Note: the PDK is modified. The flow below ran on IHP SG13G2 with a modified .lib file, in which the cells' delays, pin capacitances and power were randomly rescaled. The results are therefore not those of the original IHP SG13G2. The other PDK files (.lef, .gds, wire RC) are unchanged.

[config.mk]
export PLATFORM = ihp-sg13g2
export DESIGN_NAME = writeback_stage_flat
export DESIGN_NICKNAME = d
export VERILOG_FILES = /design/src/rtl/writeback_stage_if.sv /design/src/rtl/writeback_stage.sv /design/src/flat_wrapper.sv
export SDC_FILE = /design/constraint.sdc
export NUM_CORES = 1
export LEC_CHECK = 0
export ABC_AREA = 1
export CAP_MARGIN = 20
export CORE_MARGIN = 24
export CORE_UTILIZATION = 50
export CTS_BUF_LIST = sg13g2_buf_16
export CTS_CLUSTER_SIZE = 8
export DETAILED_ROUTE_END_ITERATION = 6
export DONT_BUFFER_PORTS = 1
export LIB_FILES = /design/modified/sg13g2_stdcell_typ_1p20V_25C.lib
export PLACE_DENSITY = 0.67
export SYNTH_ARGS = -nofsm -noshare
export SYNTH_HDL_FRONTEND = slang
export SYNTH_SLANG_ARGS = --single-unit
[constraint.sdc]
create_clock -name CLK -period 4.9 [get_ports CLK]
set_input_delay 0.98 -clock CLK [delete_from_list [all_inputs] [get_ports CLK]]
set_output_delay 0.98 -clock CLK [all_outputs]
set_load 0.01 [all_outputs]
[src/rtl/writeback_stage_if.sv]
// MEM->WB handshake, data-memory response and register-file write port for writeback_stage.
// Handshake: memValid is the valid and ~wbStall is the ready; a transfer happens on a posedge when both are high and flush is low.
interface writeback_stage_if #(
    parameter int RETIRE_W = 32
);
    logic                flush;
    logic                memValid;
    logic                memRegWrite;
    logic                memToReg;
    logic                memLink;
    logic [2:0]          memLoadType;
    logic [4:0]          memWriteReg;
    logic [31:0]         memAluResult;
    logic [31:0]         memPcPlus8;
    logic [1:0]          memAddrLow;
    logic                dmemRvalid;
    logic [31:0]         dmemRdata;
    logic                RegWrite;
    logic [4:0]          writeReg;
    logic [31:0]         writeData;
    logic                wbStall;
    logic [RETIRE_W-1:0] retiredCount;
    logic                dbgState;

    modport master (
        output flush, memValid, memRegWrite, memToReg, memLink, memLoadType,
               memWriteReg, memAluResult, memPcPlus8, memAddrLow, dmemRvalid, dmemRdata,
        input  RegWrite, writeReg, writeData, wbStall, retiredCount, dbgState
    );

    modport slave (
        input  flush, memValid, memRegWrite, memToReg, memLink, memLoadType,
               memWriteReg, memAluResult, memPcPlus8, memAddrLow, dmemRvalid, dmemRdata,
        output RegWrite, writeReg, writeData, wbStall, retiredCount, dbgState
    );
endinterface

[src/rtl/writeback_stage.sv]
// MIPS WB stage: selects ALU/link/extended-load result, waits on late loads, drives the RF write port.
module writeback_stage #(
    parameter int RETIRE_W   = 32,
    parameter bit ZERO_GUARD = 1'b1
) (
    input  logic            CLK,
    input  logic            RSTn,
    writeback_stage_if.slave wb
);
    typedef enum logic {
        IDLE = 1'b0,
        WAIT = 1'b1
    } wbState_t;

    wbState_t              state, stateNext;
    logic [2:0]            pendType;
    logic [4:0]            pendReg;
    logic [1:0]            pendAddr;
    logic                  pendWrite;
    logic                  regWriteQ;
    logic [4:0]            writeRegQ;
    logic [31:0]           writeDataQ;
    logic [RETIRE_W-1:0]   retiredCount;

    logic                  accept;
    logic                  commit;
    logic                  commitWrite;
    logic [4:0]            commitReg;
    logic [31:0]           commitData;
    logic                  captureLoad;

    function automatic logic [31:0] extendLoad(input logic [2:0] loadType,
                                               input logic [1:0] addrLow,
                                               input logic [31:0] rdata);
        logic [7:0]  byteVal;
        logic [15:0] halfVal;
        byteVal = rdata[{addrLow, 3'b000} +: 8];
        // Halves ignore addrLow[0]; misaligned halves silently use the aligned lane.
        halfVal = rdata[{addrLow[1], 4'b0000} +: 16];
        case (loadType)
            3'd1:    extendLoad = {{24{byteVal[7]}}, byteVal};
            3'd2:    extendLoad = {24'd0, byteVal};
            3'd3:    extendLoad = {{16{halfVal[15]}}, halfVal};
            3'd4:    extendLoad = {16'd0, halfVal};
            default: extendLoad = rdata;
        endcase
    endfunction

    assign accept = (state == IDLE) && wb.memValid && !wb.flush;

    always_comb begin
        stateNext   = state;
        commit      = 1'b0;
        commitWrite = 1'b0;
        commitReg   = writeRegQ;
        commitData  = writeDataQ;
        captureLoad = 1'b0;
        case (state)
            IDLE: begin
                if (accept) begin
                    if (!wb.memToReg) begin
                        commit      = 1'b1;
                        commitWrite = wb.memRegWrite;
                        commitReg   = wb.memWriteReg;
                        commitData  = wb.memLink ? wb.memPcPlus8 : wb.memAluResult;
                    end else if (wb.dmemRvalid) begin
                        commit      = 1'b1;
                        commitWrite = wb.memRegWrite;
                        commitReg   = wb.memWriteReg;
                        commitData  = extendLoad(wb.memLoadType, wb.memAddrLow, wb.dmemRdata);
                    end else begin
                        captureLoad = 1'b1;
                        stateNext   = WAIT;
                    end
                end
            end
            WAIT: begin
                // MEM inputs are frozen upstream while stalled, so only the latched load matters.
                if (wb.dmemRvalid) begin
                    commit      = 1'b1;
                    commitWrite = pendWrite;
                    commitReg   = pendReg;
                    commitData  = extendLoad(pendType, pendAddr, wb.dmemRdata);
                    stateNext   = IDLE;
                end
            end
            default: stateNext = IDLE;
        endcase
    end

    always_ff @(posedge CLK or negedge RSTn) begin
        if (!RSTn) begin
            state        <= IDLE;
            pendType     <= 3'd0;
            pendReg      <= 5'd0;
            pendAddr     <= 2'd0;
            pendWrite    <= 1'b0;
            regWriteQ    <= 1'b0;
            writeRegQ    <= 5'd0;
            writeDataQ   <= 32'd0;
            retiredCount <= '0;
        end else begin
            state     <= stateNext;
            regWriteQ <= commit && commitWrite && !(ZERO_GUARD && (commitReg == 5'd0));
            if (captureLoad) begin
                pendType  <= wb.memLoadType;
                pendReg   <= wb.memWriteReg;
                pendAddr  <= wb.memAddrLow;
                pendWrite <= wb.memRegWrite;
            end
            if (commit) begin
                writeRegQ    <= commitReg;
                writeDataQ   <= commitData;
                retiredCount <= retiredCount + RETIRE_W'(1);
            end
        end
    end

    assign wb.RegWrite     = regWriteQ;
    assign wb.writeReg     = writeRegQ;
    assign wb.writeData    = writeDataQ;
    assign wb.wbStall      = (state == WAIT);
    assign wb.retiredCount = retiredCount;
    assign wb.dbgState     = state;
endmodule

[src/flat_wrapper.sv]
// flat-port wrapper written by rule: the top's interface ports become plain ports
module writeback_stage_flat 
#(
    parameter int RETIRE_W   = 32,
    parameter bit ZERO_GUARD = 1'b1
)
  (CLK, RSTn, wb_flush, wb_memValid, wb_memRegWrite, wb_memToReg, wb_memLink, wb_memLoadType, wb_memWriteReg, wb_memAluResult, wb_memPcPlus8, wb_memAddrLow, wb_dmemRvalid, wb_dmemRdata, wb_RegWrite, wb_writeReg, wb_writeData, wb_wbStall, wb_retiredCount, wb_dbgState);
  writeback_stage_if #(.RETIRE_W(RETIRE_W)) wb_i ();
  input  logic CLK;
  input  logic RSTn;
  input wire logic [$bits(wb_i.flush)-1:0] wb_flush;
  input wire logic [$bits(wb_i.memValid)-1:0] wb_memValid;
  input wire logic [$bits(wb_i.memRegWrite)-1:0] wb_memRegWrite;
  input wire logic [$bits(wb_i.memToReg)-1:0] wb_memToReg;
  input wire logic [$bits(wb_i.memLink)-1:0] wb_memLink;
  input wire logic [$bits(wb_i.memLoadType)-1:0] wb_memLoadType;
  input wire logic [$bits(wb_i.memWriteReg)-1:0] wb_memWriteReg;
  input wire logic [$bits(wb_i.memAluResult)-1:0] wb_memAluResult;
  input wire logic [$bits(wb_i.memPcPlus8)-1:0] wb_memPcPlus8;
  input wire logic [$bits(wb_i.memAddrLow)-1:0] wb_memAddrLow;
  input wire logic [$bits(wb_i.dmemRvalid)-1:0] wb_dmemRvalid;
  input wire logic [$bits(wb_i.dmemRdata)-1:0] wb_dmemRdata;
  output wire logic [$bits(wb_i.RegWrite)-1:0] wb_RegWrite;
  output wire logic [$bits(wb_i.writeReg)-1:0] wb_writeReg;
  output wire logic [$bits(wb_i.writeData)-1:0] wb_writeData;
  output wire logic [$bits(wb_i.wbStall)-1:0] wb_wbStall;
  output wire logic [$bits(wb_i.retiredCount)-1:0] wb_retiredCount;
  output wire logic [$bits(wb_i.dbgState)-1:0] wb_dbgState;
  assign wb_i.flush = wb_flush;
  assign wb_i.memValid = wb_memValid;
  assign wb_i.memRegWrite = wb_memRegWrite;
  assign wb_i.memToReg = wb_memToReg;
  assign wb_i.memLink = wb_memLink;
  assign wb_i.memLoadType = wb_memLoadType;
  assign wb_i.memWriteReg = wb_memWriteReg;
  assign wb_i.memAluResult = wb_memAluResult;
  assign wb_i.memPcPlus8 = wb_memPcPlus8;
  assign wb_i.memAddrLow = wb_memAddrLow;
  assign wb_i.dmemRvalid = wb_dmemRvalid;
  assign wb_i.dmemRdata = wb_dmemRdata;
  assign wb_RegWrite = wb_i.RegWrite;
  assign wb_writeReg = wb_i.writeReg;
  assign wb_writeData = wb_i.writeData;
  assign wb_wbStall = wb_i.wbStall;
  assign wb_retiredCount = wb_i.retiredCount;
  assign wb_dbgState = wb_i.dbgState;
  writeback_stage #(.RETIRE_W(RETIRE_W), .ZERO_GUARD(ZERO_GUARD)) u_core (.CLK(CLK), .RSTn(RSTn), .wb(wb_i));
endmodule
[ihp-sg13g2_excerpts/config.mk]
# From ihp-sg13g2/config.mk (excerpt)
# A value set with ?= is a default, which the design's own settings replace.
export DONT_USE_CELLS += \
sg13g2_lgcp_1 \
sg13g2_sighold \
sg13g2_slgcp_1 \
sg13g2_dfrbp_2
export IO_PLACER_V ?= Metal2
export IO_PLACER_H ?= Metal3
export CORE_MARGIN ?= 17.5
export PLACE_DENSITY ?= 0.65
export MIN_ROUTING_LAYER    ?= Metal2
export MAX_ROUTING_LAYER    ?= Metal5
[ihp-sg13g2_excerpts/tech.lef]
# From ihp-sg13g2/lef/sg13g2_tech.lef (excerpt)
LAYER Metal2
  TYPE ROUTING ;
  DIRECTION VERTICAL ;
  PITCH 0.48 ;
  WIDTH 0.20 ;
END Metal2
LAYER Metal3
  TYPE ROUTING ;
  DIRECTION HORIZONTAL ;
  PITCH 0.42 ;
  WIDTH 0.20 ;
END Metal3
LAYER Metal4
  TYPE ROUTING ;
  DIRECTION VERTICAL ;
  PITCH 0.48 ;
  WIDTH 0.20 ;
END Metal4
LAYER Metal5
  TYPE ROUTING ;
  DIRECTION HORIZONTAL ;
  PITCH 0.42 ;
  WIDTH 0.20 ;
END Metal5
# From ihp-sg13g2/lef/sg13g2_stdcell.lef (excerpt)
SITE CoreSite
  CLASS CORE ;
  SIZE 0.48 BY 3.78 ;
END CoreSite
[ihp-sg13g2_excerpts/setRC.tcl]
# From ihp-sg13g2/setRC.tcl (excerpt)
# kohm/um and pF/um, for estimates until the routed wires are extracted.
set_layer_rc -layer Metal2 -resistance 2.53519E-03 -capacitance 1.69121E-04
set_layer_rc -layer Metal3 -resistance 1.54329E-03 -capacitance 1.82832E-04
set_layer_rc -layer Metal4 -resistance 6.31424E-04 -capacitance 1.66454E-04
set_layer_rc -layer Metal5 -resistance 6.84051E-04 -capacitance 8.57431E-05
set_wire_rc -signal -resistance 2.07259E-03 -capacitance 1.73072E-04
set_wire_rc -clock -resistance 2.48603E-03 -capacitance 1.44812E-04
[ihp-sg13g2_excerpts/modified/cells.lib]
/* modified .lib (not the original values) */
/* Excerpt of the modified library that the flow read. It holds, for a selection of cell families,
   the type with the most total area after synthesis. Some cells of the worst setup path after
   synthesis are included. Some of that path's arcs have their delay table, with only the index
   points near the path's slews and loads. Where several tables fit an arc's edges, the slowest sets
   its delay; tables that set no delay on this path are left out. The other tables are samples, cut
   to their first index points. Everything else is left out. */
/* /design/modified/sg13g2_stdcell_typ_1p20V_25C.lib (modified) */
library (sg13g2_stdcell_typ_1p20V_25C) {
  delay_model : table_lookup;
  capacitive_load_unit (1,pf);
  leakage_power_unit : "1pW";
  time_unit : "1ns";
  voltage_unit : "1V";
  nom_voltage : 1.2;
  power_lut_template (POWER_7x7ds1) {
    variable_1 : input_transition_time;
    variable_2 : total_output_net_capacitance;
  }
  lu_table_template (TIMING_DELAY_7x7ds1) {
    variable_1 : input_net_transition;
    variable_2 : total_output_net_capacitance;
  }
  power_lut_template (passive_POWER_7x1ds1) {
    variable_1 : input_transition_time;
  }
  cell (sg13g2_a21oi_1) {
    area : 9.072;
    cell_leakage_power : 132.793;
    pin (Y) {
      direction : "output";
      function : "!((A1*A2)+B1)";
      timing () {
        related_pin : "A1";
        timing_sense : negative_unate;
        timing_type : combinational;
        cell_rise (TIMING_DELAY_7x7ds1) {
          index_1 ("0.0186, 0.0966, 0.174");
          index_2 ("0.001, 0.0234, 0.039");
          values ( \
            "0.082562, 0.314517, 0.472975", \
            "0.12786, 0.371645, 0.530849", \
            "0.152656, 0.419676, 0.580906" \
          );
        }
      }
    }
    pin (A1) {
      direction : "input";
      capacitance : 0.00280295;
      rise_capacitance : 0.00277691;
      fall_capacitance : 0.00282899;
    }
    pin (A2) {
      direction : "input";
      capacitance : 0.00283603;
      rise_capacitance : 0.00287911;
      fall_capacitance : 0.00279294;
    }
    pin (B1) {
      direction : "input";
      capacitance : 0.00267681;
      rise_capacitance : 0.00274238;
      fall_capacitance : 0.00261124;
    }
  }
  cell (sg13g2_and3_1) {
    area : 12.7008;
    cell_leakage_power : 148.129;
    pin (X) {
      direction : "output";
      function : "(A*B*C)";
      timing () {
        related_pin : "A";
        timing_sense : positive_unate;
        timing_type : combinational;
        cell_rise (TIMING_DELAY_7x7ds1) {
          index_1 ("0.0186, 0.0966");
          index_2 ("0.001, 0.0234, 0.039");
          values ( \
            "0.129457, 0.238332, 0.301638", \
            "0.175248, 0.284858, 0.348579" \
          );
        }
      }
    }
    pin (A) {
      direction : "input";
      capacitance : 0.00294144;
      rise_capacitance : 0.00293318;
      fall_capacitance : 0.00294968;
    }
    pin (B) {
      direction : "input";
      capacitance : 0.00291672;
      rise_capacitance : 0.00296557;
      fall_capacitance : 0.00286786;
    }
    pin (C) {
      direction : "input";
      capacitance : 0.00292608;
      rise_capacitance : 0.00298887;
      fall_capacitance : 0.00286329;
    }
  }
  cell (sg13g2_buf_1) {
    area : 7.2576;
    cell_leakage_power : 129.071;
    pin (X) {
      direction : "output";
      function : "A";
    }
    pin (A) {
      direction : "input";
      capacitance : 0.00226339;
      rise_capacitance : 0.00229273;
      fall_capacitance : 0.00223405;
    }
  }
  cell (sg13g2_buf_8) {
    area : 23.5872;
    pin (X) {
      direction : "output";
      function : "A";
      timing () {
        related_pin : "A";
        timing_sense : positive_unate;
        timing_type : combinational;
        cell_fall (TIMING_DELAY_7x7ds1) {
          index_1 ("0.0186, 0.0966");
          index_2 ("0.001, 0.1872");
          values ( \
            "0.0712361, 0.1453", \
            "0.113224, 0.188655" \
          );
        }
      }
    }
    pin (A) {
      direction : "input";
      capacitance : 0.00856578;
      rise_capacitance : 0.00870885;
      fall_capacitance : 0.00842272;
    }
  }
  cell (sg13g2_dfrbpq_1) {
    area : 48.9888;
    cell_leakage_power : 530.937;
    pin (Q) {
      direction : "output";
      function : "IQ";
      timing () {
        related_pin : "CLK";
        timing_sense : non_unate;
        timing_type : rising_edge;
        cell_rise (TIMING_DELAY_7x7ds1) {
          index_1 ("0.0186, 0.0966, 0.174");
          index_2 ("0.001, 0.0234");
          values ( \
            "0.179759, 0.254789", \
            "0.222965, 0.298657", \
            "0.252485, 0.328037" \
          );
        }
      }
    }
    pin (CLK) {
      direction : "input";
      capacitance : 0.00276968;
      rise_capacitance : 0.00296935;
      fall_capacitance : 0.00253673;
      internal_power () {
        rise_power (passive_POWER_7x1ds1) {
          index_1 ("0.0186, 0.0966");
          values ( \
            "0.0122619, 0.0118332" \
          );
        }
      }
    }
    pin (D) {
      direction : "input";
      capacitance : 0.00141962;
      rise_capacitance : 0.00140953;
      fall_capacitance : 0.00142972;
    }
    pin (RESET_B) {
      direction : "input";
      capacitance : 0.00508666;
      rise_capacitance : 0.00509659;
      fall_capacitance : 0.00507838;
    }
    ff (IQ,IQN) {
      clear : "RESET_B'";
      clocked_on : "CLK";
      next_state : "D";
    }
  }
  cell (sg13g2_inv_1) {
    area : 5.4432;
    cell_leakage_power : 82.5342;
    pin (Y) {
      direction : "output";
      function : "!(A)";
    }
    pin (A) {
      direction : "input";
      capacitance : 0.00266673;
      rise_capacitance : 0.00271486;
      fall_capacitance : 0.00261861;
    }
  }
  cell (sg13g2_inv_8) {
    area : 18.144;
    pin (Y) {
      direction : "output";
      function : "!(A)";
      timing () {
        related_pin : "A";
        timing_sense : negative_unate;
        timing_type : combinational;
        cell_rise (TIMING_DELAY_7x7ds1) {
          index_1 ("0.0186, 0.0966");
          index_2 ("0.001, 0.1872, 0.312");
          values ( \
            "0.0290704, 0.150638, 0.227982", \
            "0.0534883, 0.226087, 0.30656" \
          );
        }
      }
    }
    pin (A) {
      direction : "input";
      capacitance : 0.0208792;
      rise_capacitance : 0.0212525;
      fall_capacitance : 0.0205058;
    }
  }
  cell (sg13g2_nand2_1) {
    area : 7.2576;
    cell_leakage_power : 85.3079;
    pin (Y) {
      direction : "output";
      function : "!(A*B)";
      internal_power () {
        related_pin : "B";
        rise_power (POWER_7x7ds1) {
          index_1 ("0.0186, 0.0966, 0.174");
          index_2 ("0.001, 0.0234");
          values ( \
            "0.00266623, 0.00286789", \
            "0.00245771, 0.00268182", \
            "0.00261673, 0.00259753" \
          );
        }
      }
    }
    pin (A) {
      direction : "input";
      capacitance : 0.00323224;
      rise_capacitance : 0.00327896;
      fall_capacitance : 0.00318553;
    }
    pin (B) {
      direction : "input";
      capacitance : 0.00333549;
      rise_capacitance : 0.00346755;
      fall_capacitance : 0.00320342;
    }
  }
  cell (sg13g2_nand3_1) {
    area : 9.072;
    pin (Y) {
      direction : "output";
      function : "!(A*B*C)";
      timing () {
        related_pin : "A";
        timing_sense : negative_unate;
        timing_type : combinational;
        cell_fall (TIMING_DELAY_7x7ds1) {
          index_1 ("0.0186, 0.0966, 0.174, 0.3294");
          index_2 ("0.001, 0.0234");
          values ( \
            "0.0527155, 0.216292", \
            "0.0833047, 0.260497", \
            "0.10276, 0.302795", \
            "0.129775, 0.373448" \
          );
        }
      }
    }
    pin (A) {
      direction : "input";
      capacitance : 0.00322534;
      rise_capacitance : 0.00326563;
      fall_capacitance : 0.00318506;
    }
    pin (B) {
      direction : "input";
      capacitance : 0.00337063;
      rise_capacitance : 0.0034887;
      fall_capacitance : 0.00325256;
    }
    pin (C) {
      direction : "input";
      capacitance : 0.00333667;
      rise_capacitance : 0.00347228;
      fall_capacitance : 0.00320106;
    }
  }
  cell (sg13g2_nor2_1) {
    area : 7.2576;
    cell_leakage_power : 64.6803;
    pin (Y) {
      direction : "output";
      function : "!(A+B)";
    }
    pin (A) {
      direction : "input";
      capacitance : 0.00343597;
      rise_capacitance : 0.00340376;
      fall_capacitance : 0.00346817;
    }
    pin (B) {
      direction : "input";
      capacitance : 0.00329854;
      rise_capacitance : 0.00338183;
      fall_capacitance : 0.00321523;
    }
  }
  cell (sg13g2_nor2_2) {
    area : 10.8864;
    pin (Y) {
      direction : "output";
      function : "!(A+B)";
      timing () {
        related_pin : "B";
        timing_sense : negative_unate;
        timing_type : combinational;
        cell_fall (TIMING_DELAY_7x7ds1) {
          index_1 ("0.0186, 0.0966");
          index_2 ("0.001, 0.0234");
          values ( \
            "0.0310186, 0.0747483", \
            "0.0606543, 0.136668" \
          );
        }
      }
    }
    pin (A) {
      direction : "input";
      capacitance : 0.00655775;
      rise_capacitance : 0.00650609;
      fall_capacitance : 0.00660942;
    }
    pin (B) {
      direction : "input";
      capacitance : 0.00633288;
      rise_capacitance : 0.00649877;
      fall_capacitance : 0.00616699;
    }
  }
  cell (sg13g2_o21ai_1) {
    area : 9.072;
    cell_leakage_power : 164.632;
    pin (Y) {
      direction : "output";
      function : "!((A1+A2)*B1)";
      timing () {
        related_pin : "A1";
        timing_sense : negative_unate;
        timing_type : combinational;
        cell_rise (TIMING_DELAY_7x7ds1) {
          index_1 ("0.0186, 0.0966, 0.174");
          index_2 ("0.001, 0.0234, 0.039");
          values ( \
            "0.106946, 0.357803, 0.529574", \
            "0.152557, 0.409651, 0.581875", \
            "0.182214, 0.454024, 0.626878" \
          );
        }
      }
      internal_power () {
        related_pin : "B1";
        rise_power (POWER_7x7ds1) {
          index_1 ("0.0186, 0.0966, 0.174");
          index_2 ("0.001, 0.0234, 0.039");
          values ( \
            "0.00193328, 0.00251954, 0.00251084", \
            "0.0017582, 0.0022501, 0.00229459", \
            "0.00192746, 0.00208497, 0.00224063" \
          );
        }
      }
    }
    pin (A1) {
      direction : "input";
      capacitance : 0.00482132;
      rise_capacitance : 0.00495378;
      fall_capacitance : 0.00468886;
    }
    pin (A2) {
      direction : "input";
      capacitance : 0.00477706;
      rise_capacitance : 0.00504438;
      fall_capacitance : 0.00450973;
    }
    pin (B1) {
      direction : "input";
      capacitance : 0.00458977;
      rise_capacitance : 0.00471846;
      fall_capacitance : 0.00446109;
    }
  }
  cell (sg13g2_or2_1) {
    area : 9.072;
    cell_leakage_power : 118.342;
    pin (X) {
      direction : "output";
      function : "(A+B)";
      timing () {
        related_pin : "A";
        timing_sense : positive_unate;
        timing_type : combinational;
        cell_rise (TIMING_DELAY_7x7ds1) {
          index_1 ("0.0186, 0.0966, 0.174");
          index_2 ("0.001, 0.0234");
          values ( \
            "0.0636944, 0.138245", \
            "0.105689, 0.180832", \
            "0.132772, 0.208896" \
          );
        }
      }
    }
    pin (A) {
      direction : "input";
      capacitance : 0.00249344;
      rise_capacitance : 0.00248389;
      fall_capacitance : 0.00250297;
    }
    pin (B) {
      direction : "input";
      capacitance : 0.00232009;
      rise_capacitance : 0.00237245;
      fall_capacitance : 0.00226772;
    }
  }
  cell (sg13g2_xnor2_1) {
    area : 14.5152;
    cell_leakage_power : 146.075;
    pin (Y) {
      direction : "output";
      function : "!(A^B)";
      timing () {
        related_pin : "B";
        timing_sense : positive_unate;
        timing_type : combinational;
        when : "A";
        cell_fall (TIMING_DELAY_7x7ds1) {
          index_1 ("0.0966, 0.174");
          index_2 ("0.001, 0.0234");
          values ( \
            "0.184006, 0.349789", \
            "0.220804, 0.388635" \
          );
        }
      }
    }
    pin (A) {
      direction : "input";
      capacitance : 0.00652128;
      rise_capacitance : 0.00655978;
      fall_capacitance : 0.00648278;
    }
    pin (B) {
      direction : "input";
      capacitance : 0.00590244;
      rise_capacitance : 0.00592715;
      fall_capacitance : 0.00587773;
    }
  }
}
The following results are with the modified .lib, not the original.
# ---- Cells and area after synthesis, for the excerpt's cell types
# cell_type n area_um2
set synth_cell_usage {}
lappend synth_cell_usage {dfrbpq_1 82 4017.1}
lappend synth_cell_usage {nand2_1 295 2141.0}
lappend synth_cell_usage {o21ai_1 89 807.4}
lappend synth_cell_usage {nand3_1 70 635.0}
lappend synth_cell_usage {inv_1 84 457.2}
lappend synth_cell_usage {a21oi_1 46 417.3}
lappend synth_cell_usage {xnor2_1 17 246.8}
lappend synth_cell_usage {buf_1 32 232.2}
lappend synth_cell_usage {nor2_1 30 217.7}
lappend synth_cell_usage {nor2_2 4 43.5}
lappend synth_cell_usage {buf_8 1 23.6}
lappend synth_cell_usage {inv_8 1 18.1}
lappend synth_cell_usage {and3_1 1 12.7}
lappend synth_cell_usage {or2_1 1 9.1}
lappend synth_cell_usage {{other types (17)} 77 858.2}
lappend synth_cell_usage {{all cells} 830 10137.0}

# ---- Cell delays on the worst setup path before layout
# OpenSTA, ideal clock, no wires.
dict set report synth_path_start {
  kind {input to register}
  port_arrival_ns 0.9800
}
# cell_type arc edges input_transition_ns load_cap_pF cell_delay_ns out_arrival_ns
set synth_path_arcs {}
lappend synth_path_arcs {buf_8 A->X fall->fall 0.0000 0.0388 0.0762 1.0562}
lappend synth_path_arcs {inv_8 A->Y fall->rise 0.0332 0.0318 0.0553 1.1115}
lappend synth_path_arcs {nor2_2 B->Y rise->fall 0.0468 0.0057 0.0533 1.1648}
lappend synth_path_arcs {nand2b_1 A_N->Y fall->fall 0.0340 0.0036 0.0959 1.2608}
lappend synth_path_arcs {buf_4 A->X fall->fall 0.0567 0.0319 0.1156 1.3764}
lappend synth_path_arcs {nand2_2 A->Y fall->rise 0.0451 0.0090 0.0478 1.4241}
lappend synth_path_arcs {nand2_2 A->Y rise->fall 0.0530 0.0161 0.0879 1.5120}
lappend synth_path_arcs {inv_4 A->Y fall->rise 0.0947 0.0093 0.0698 1.5818}
lappend synth_path_arcs {nand3_1 A->Y rise->fall 0.0549 0.0121 0.1512 1.7331}
lappend synth_path_arcs {nor2b_2 A->Y fall->rise 0.1605 0.0185 0.1960 1.9291}
lappend synth_path_arcs {nand2_2 A->Y rise->fall 0.1772 0.0121 0.1155 2.0446}
lappend synth_path_arcs {nor2b_2 A->Y fall->rise 0.0881 0.0157 0.1522 2.1968}
lappend synth_path_arcs {nand2_2 A->Y rise->fall 0.1442 0.0120 0.1065 2.3033}
lappend synth_path_arcs {nor2_2 B->Y fall->rise 0.0816 0.0126 0.1391 2.4424}
lappend synth_path_arcs {nand3_1 A->Y rise->fall 0.1233 0.0059 0.1303 2.5727}
lappend synth_path_arcs {xnor2_1 B->Y fall->fall 0.1066 0.0014 0.1919 2.7646}
dict set report synth_capture {
  arrival_time_ns 2.7646
  required_time_ns 4.7430
  slack_ns 1.9784
}

The following results are with the modified .lib, not the original.
==> impl_metrics.toml <==
[floorplan]
start_util = 0.510
floorplan.rows = 37
boundaryPins = 186
core_area_mm2 = 0.0199
dieArea_mm2 = 0.0362
die_y_um = 190
die_width_um = 190
floorplan.tapcells = 0

[logic_synthesis]
syn_nets = 944
postSynthAreaPerCell_um2 = 12.2
ys_seq_elements = 82
yosysTopAreaCellShare = 0.396
postSynth.topFlopCell = "sg13g2_dfrbpq_1"
seq_area_frac_synth = 0.396
netlist_area_mm2 = 0.0101
yosysUniqueCellTypes = 31
yosysWarnings = 1
synthTopCellsByArea = "sg13g2_dfrbpq_1 (40%), sg13g2_nand2_1 (21%), sg13g2_o21ai_1 (8.0%), sg13g2_nand3_1 (6.3%), sg13g2_inv_1 (4.5%)"
syn-instance-count = 830
post-synth-top-count-cell = "sg13g2_nand2_1"
synth_top_cell_by_area = "sg13g2_dfrbpq_1"
synth_commonest_cells = "sg13g2_nand2_1 (295), sg13g2_o21ai_1 (89), sg13g2_inv_1 (84), sg13g2_dfrbpq_1 (82), sg13g2_nand3_1 (70)"

[place]
placedInstanceArea_mm2 = 0.0101
hpwl_um = 21700
pre_cts_slack_ns = 1.44
io_buffers = 0
routability_cong = 0.566

[setup_path]
worst-setup-path-type = "primary input to flip-flop"
cpMaxStageDelayCell = "sg13g2_nand2b_1"
crit_top_cell = "sg13g2_nand2_2"
cp_max_fo = 8
cp-end-kind = "flip-flop"
cell_breakdown_of_the_critical_path = "inv_1, nor3_2, nand2b_1, nand2_2, nand2_2, inv_4, nand3_1, nor2b_2, nand2_2, nor2b_2, nand2_2, nor2_2, nand3_1, xnor2_1"
worstPathRequired_ns = 4.99
critPathArrivalTime_ns = 3.29
critPathMaxStageDelay_ns = 0.32
timing.critical_path.from_type = "primary input"

[drt]
drt-initial-drc-count = 380
post_drt_via_cell_ratio = 6.33
routed-via-count = 5474
post-route-drc-count = 0
detail_route.wirelength_um = 26700
detailedRoute.firstPassIterationCount = 5
post_drt_wl_per_cell_um = 30.8
final_antenna_net_count = 0

[cts]
clock_latency_ns = 0.25
cts_inserted_buffers = 17
htree_num_levels = 4
tritoncts = "built"
cts_buffer_depth = 2
cts_hold_buffers = 0
postCtsResizedCells = 0
cts.sink_count = 82
clock_tree.root_cell = "sg13g2_buf_16"
postCtsSetupBuffers = 0
cts.clk_slew.worst_paths_ns = 0.03

[sta]
drv_fanout = 1
setup_viol = 0
relSlewSlack = 0.810
maxSlewViolCount = 0
final_critical_path_setup_slack_ns = 1.70
fin_setup_tns_ns = 0
hold_violations = 0
worst_pin_slew_ns = 0.476
finalClockSkew_ns = 0.00591
achievable_freq_ghz = 0.312
grt_setup_unrepaired = "false"
final_period_minus_worst_setup_slack_ns = 3.20
finalCritPeriodShare = 0.653

[run_status]
run_status = "finished with violations"
violated_checks = "max-fanout violations"

[final_layout]
finish.net_count = 967
multiInputGateArea_mm2 = 0.00526
syn2layout_area_growth_pct = 8.16
ff_latch_area_mm2 = 0.00402
fillers = 1152
post_route_standard_cell_area_excluding_fillers_mm2 = 0.0110
share_of_layout_cells_above_drive_strength_1 = 0.0393
antenna-diode-count = 0

[run]
maxCapViolCount = 0

[grt]
global_route.usage.total = 0.0975
grt_pass1_wl_um = 39400
grt-ovfl-total = 0
grt_start_max_net_pins = 83
first_global_vias = 5268
antenna_found_initial = 0

[power]
power_per_cell_area_mw_per_mm2 = 243
peakVddDrop_mv = 6.47
leakage_nw = 473

[hold_path]
hp-class = "flip-flop to flip-flop"
## metrics by stage
step,instances,power [mW],util,hold slack [ns]
2_1_floorplan,830,1.52,-,0.346
3_3_place_gp,834,1.60,0.509,0.366
3_5_place_dp,834,1.61,0.509,0.369
4_1_cts,865,2.68,0.552,0.381
5_1_grt,865,2.76,0.552,0.387
6_report,865,2.67,0.552,0.381
## critical path: cells and delay by family
family	cells	cell delay (ns)
simple gates	11	1.98
xor+xnor	1	0.20
buf+inv	2	0.13
## final timing paths
check,cells after the start,endpoint,from,slack (ns)
setup reg to reg,13,u_core.wb.retiredCount[17],u_core.wb.dbgState,2.08
max in group asynchronous,0,u_core.wb.writeData[7],RSTn,3.99
setup / recovery,14,u_core.wb.retiredCount[17],wb_memValid,1.70
hold reg to reg,2,u_core.pendReg[2],u_core.pendReg[2],0.38
min in group asynchronous,0,u_core.pendWrite,RSTn,0.86
hold / removal,2,u_core.pendReg[2],u_core.pendReg[2],0.38
## metal layers
layer / wire length (um) / track usage / vias to the layer above
Metal1: - / - / 2782
Metal2: 13800 / 0.249 / 2497
Metal3: 11600 / 0.150 / 195
Metal4: 1330 / 0.00246 / 0
Metal5: 0 / 0 / -
## power by group
group / switching [mW] / total (mW) / internal, mW
sequential: 0.101 / 1.28 / 1.18
combinational: 0.185 / 0.318 / 0.133
clock: 0.235 / 1.07 / 0.831
## flip-flops by register name, indices dropped and copies added, names as in the netlist
signal,flops
u_core.wb.writeReg,5
u_core.wb.writeData,32
u_core.wb.dbgState,1
u_core.pendWrite,1
u_core.pendReg,5
u_core.wb.retiredCount,32
u_core.wb.RegWrite,1
u_core.pendType,3
u_core.pendAddr,2
## kinds of logic (layout without fill, tap and decap cells)
family                    after synthesis  after routing  share of synthesized area
and+or+nand+nor                       448            448                      0.350
xor gates and xnor gates               25             25                     0.0358
AOI/OAI and AO/OA                     144            144                      0.133
buffers and inverters                 131            166                     0.0850
DFF                                    82             82                      0.396
## cells in the final DEF (no fill, tap or decap), types with 8 or more instances in the layout
| cell | synthesis | layout |
|---|---|---|
| sg13g2_inv_1 | 84 | 98 |
| sg13g2_xnor2_1 | 17 | 17 |
| sg13g2_xor2_1 | 8 | 8 |
| sg13g2_nor2_1 | 30 | 30 |
| sg13g2_buf_16 | 0 | 17 |
| sg13g2_a21oi_1 | 46 | 46 |
| sg13g2_buf_1 | 32 | 46 |
| sg13g2_dfrbpq_1 | 82 | 82 |
| sg13g2_nand2b_1 | 17 | 17 |
| sg13g2_nand3_1 | 70 | 70 |
| sg13g2_nand4_1 | 13 | 13 |
| sg13g2_nand2_1 | 295 | 295 |
| sg13g2_o21ai_1 | 89 | 89 |
## final cells by class
cell class / count / area share
inverter: 89 / 0.0463
clock inverter: 14 / 0.00695
multi-input combinational: 617 / 0.480
sequential: 82 / 0.366
timing repair buffer: 46 / 0.0304
clock buffer: 17 / 0.0703
Power figures use the tool's default switching activity.
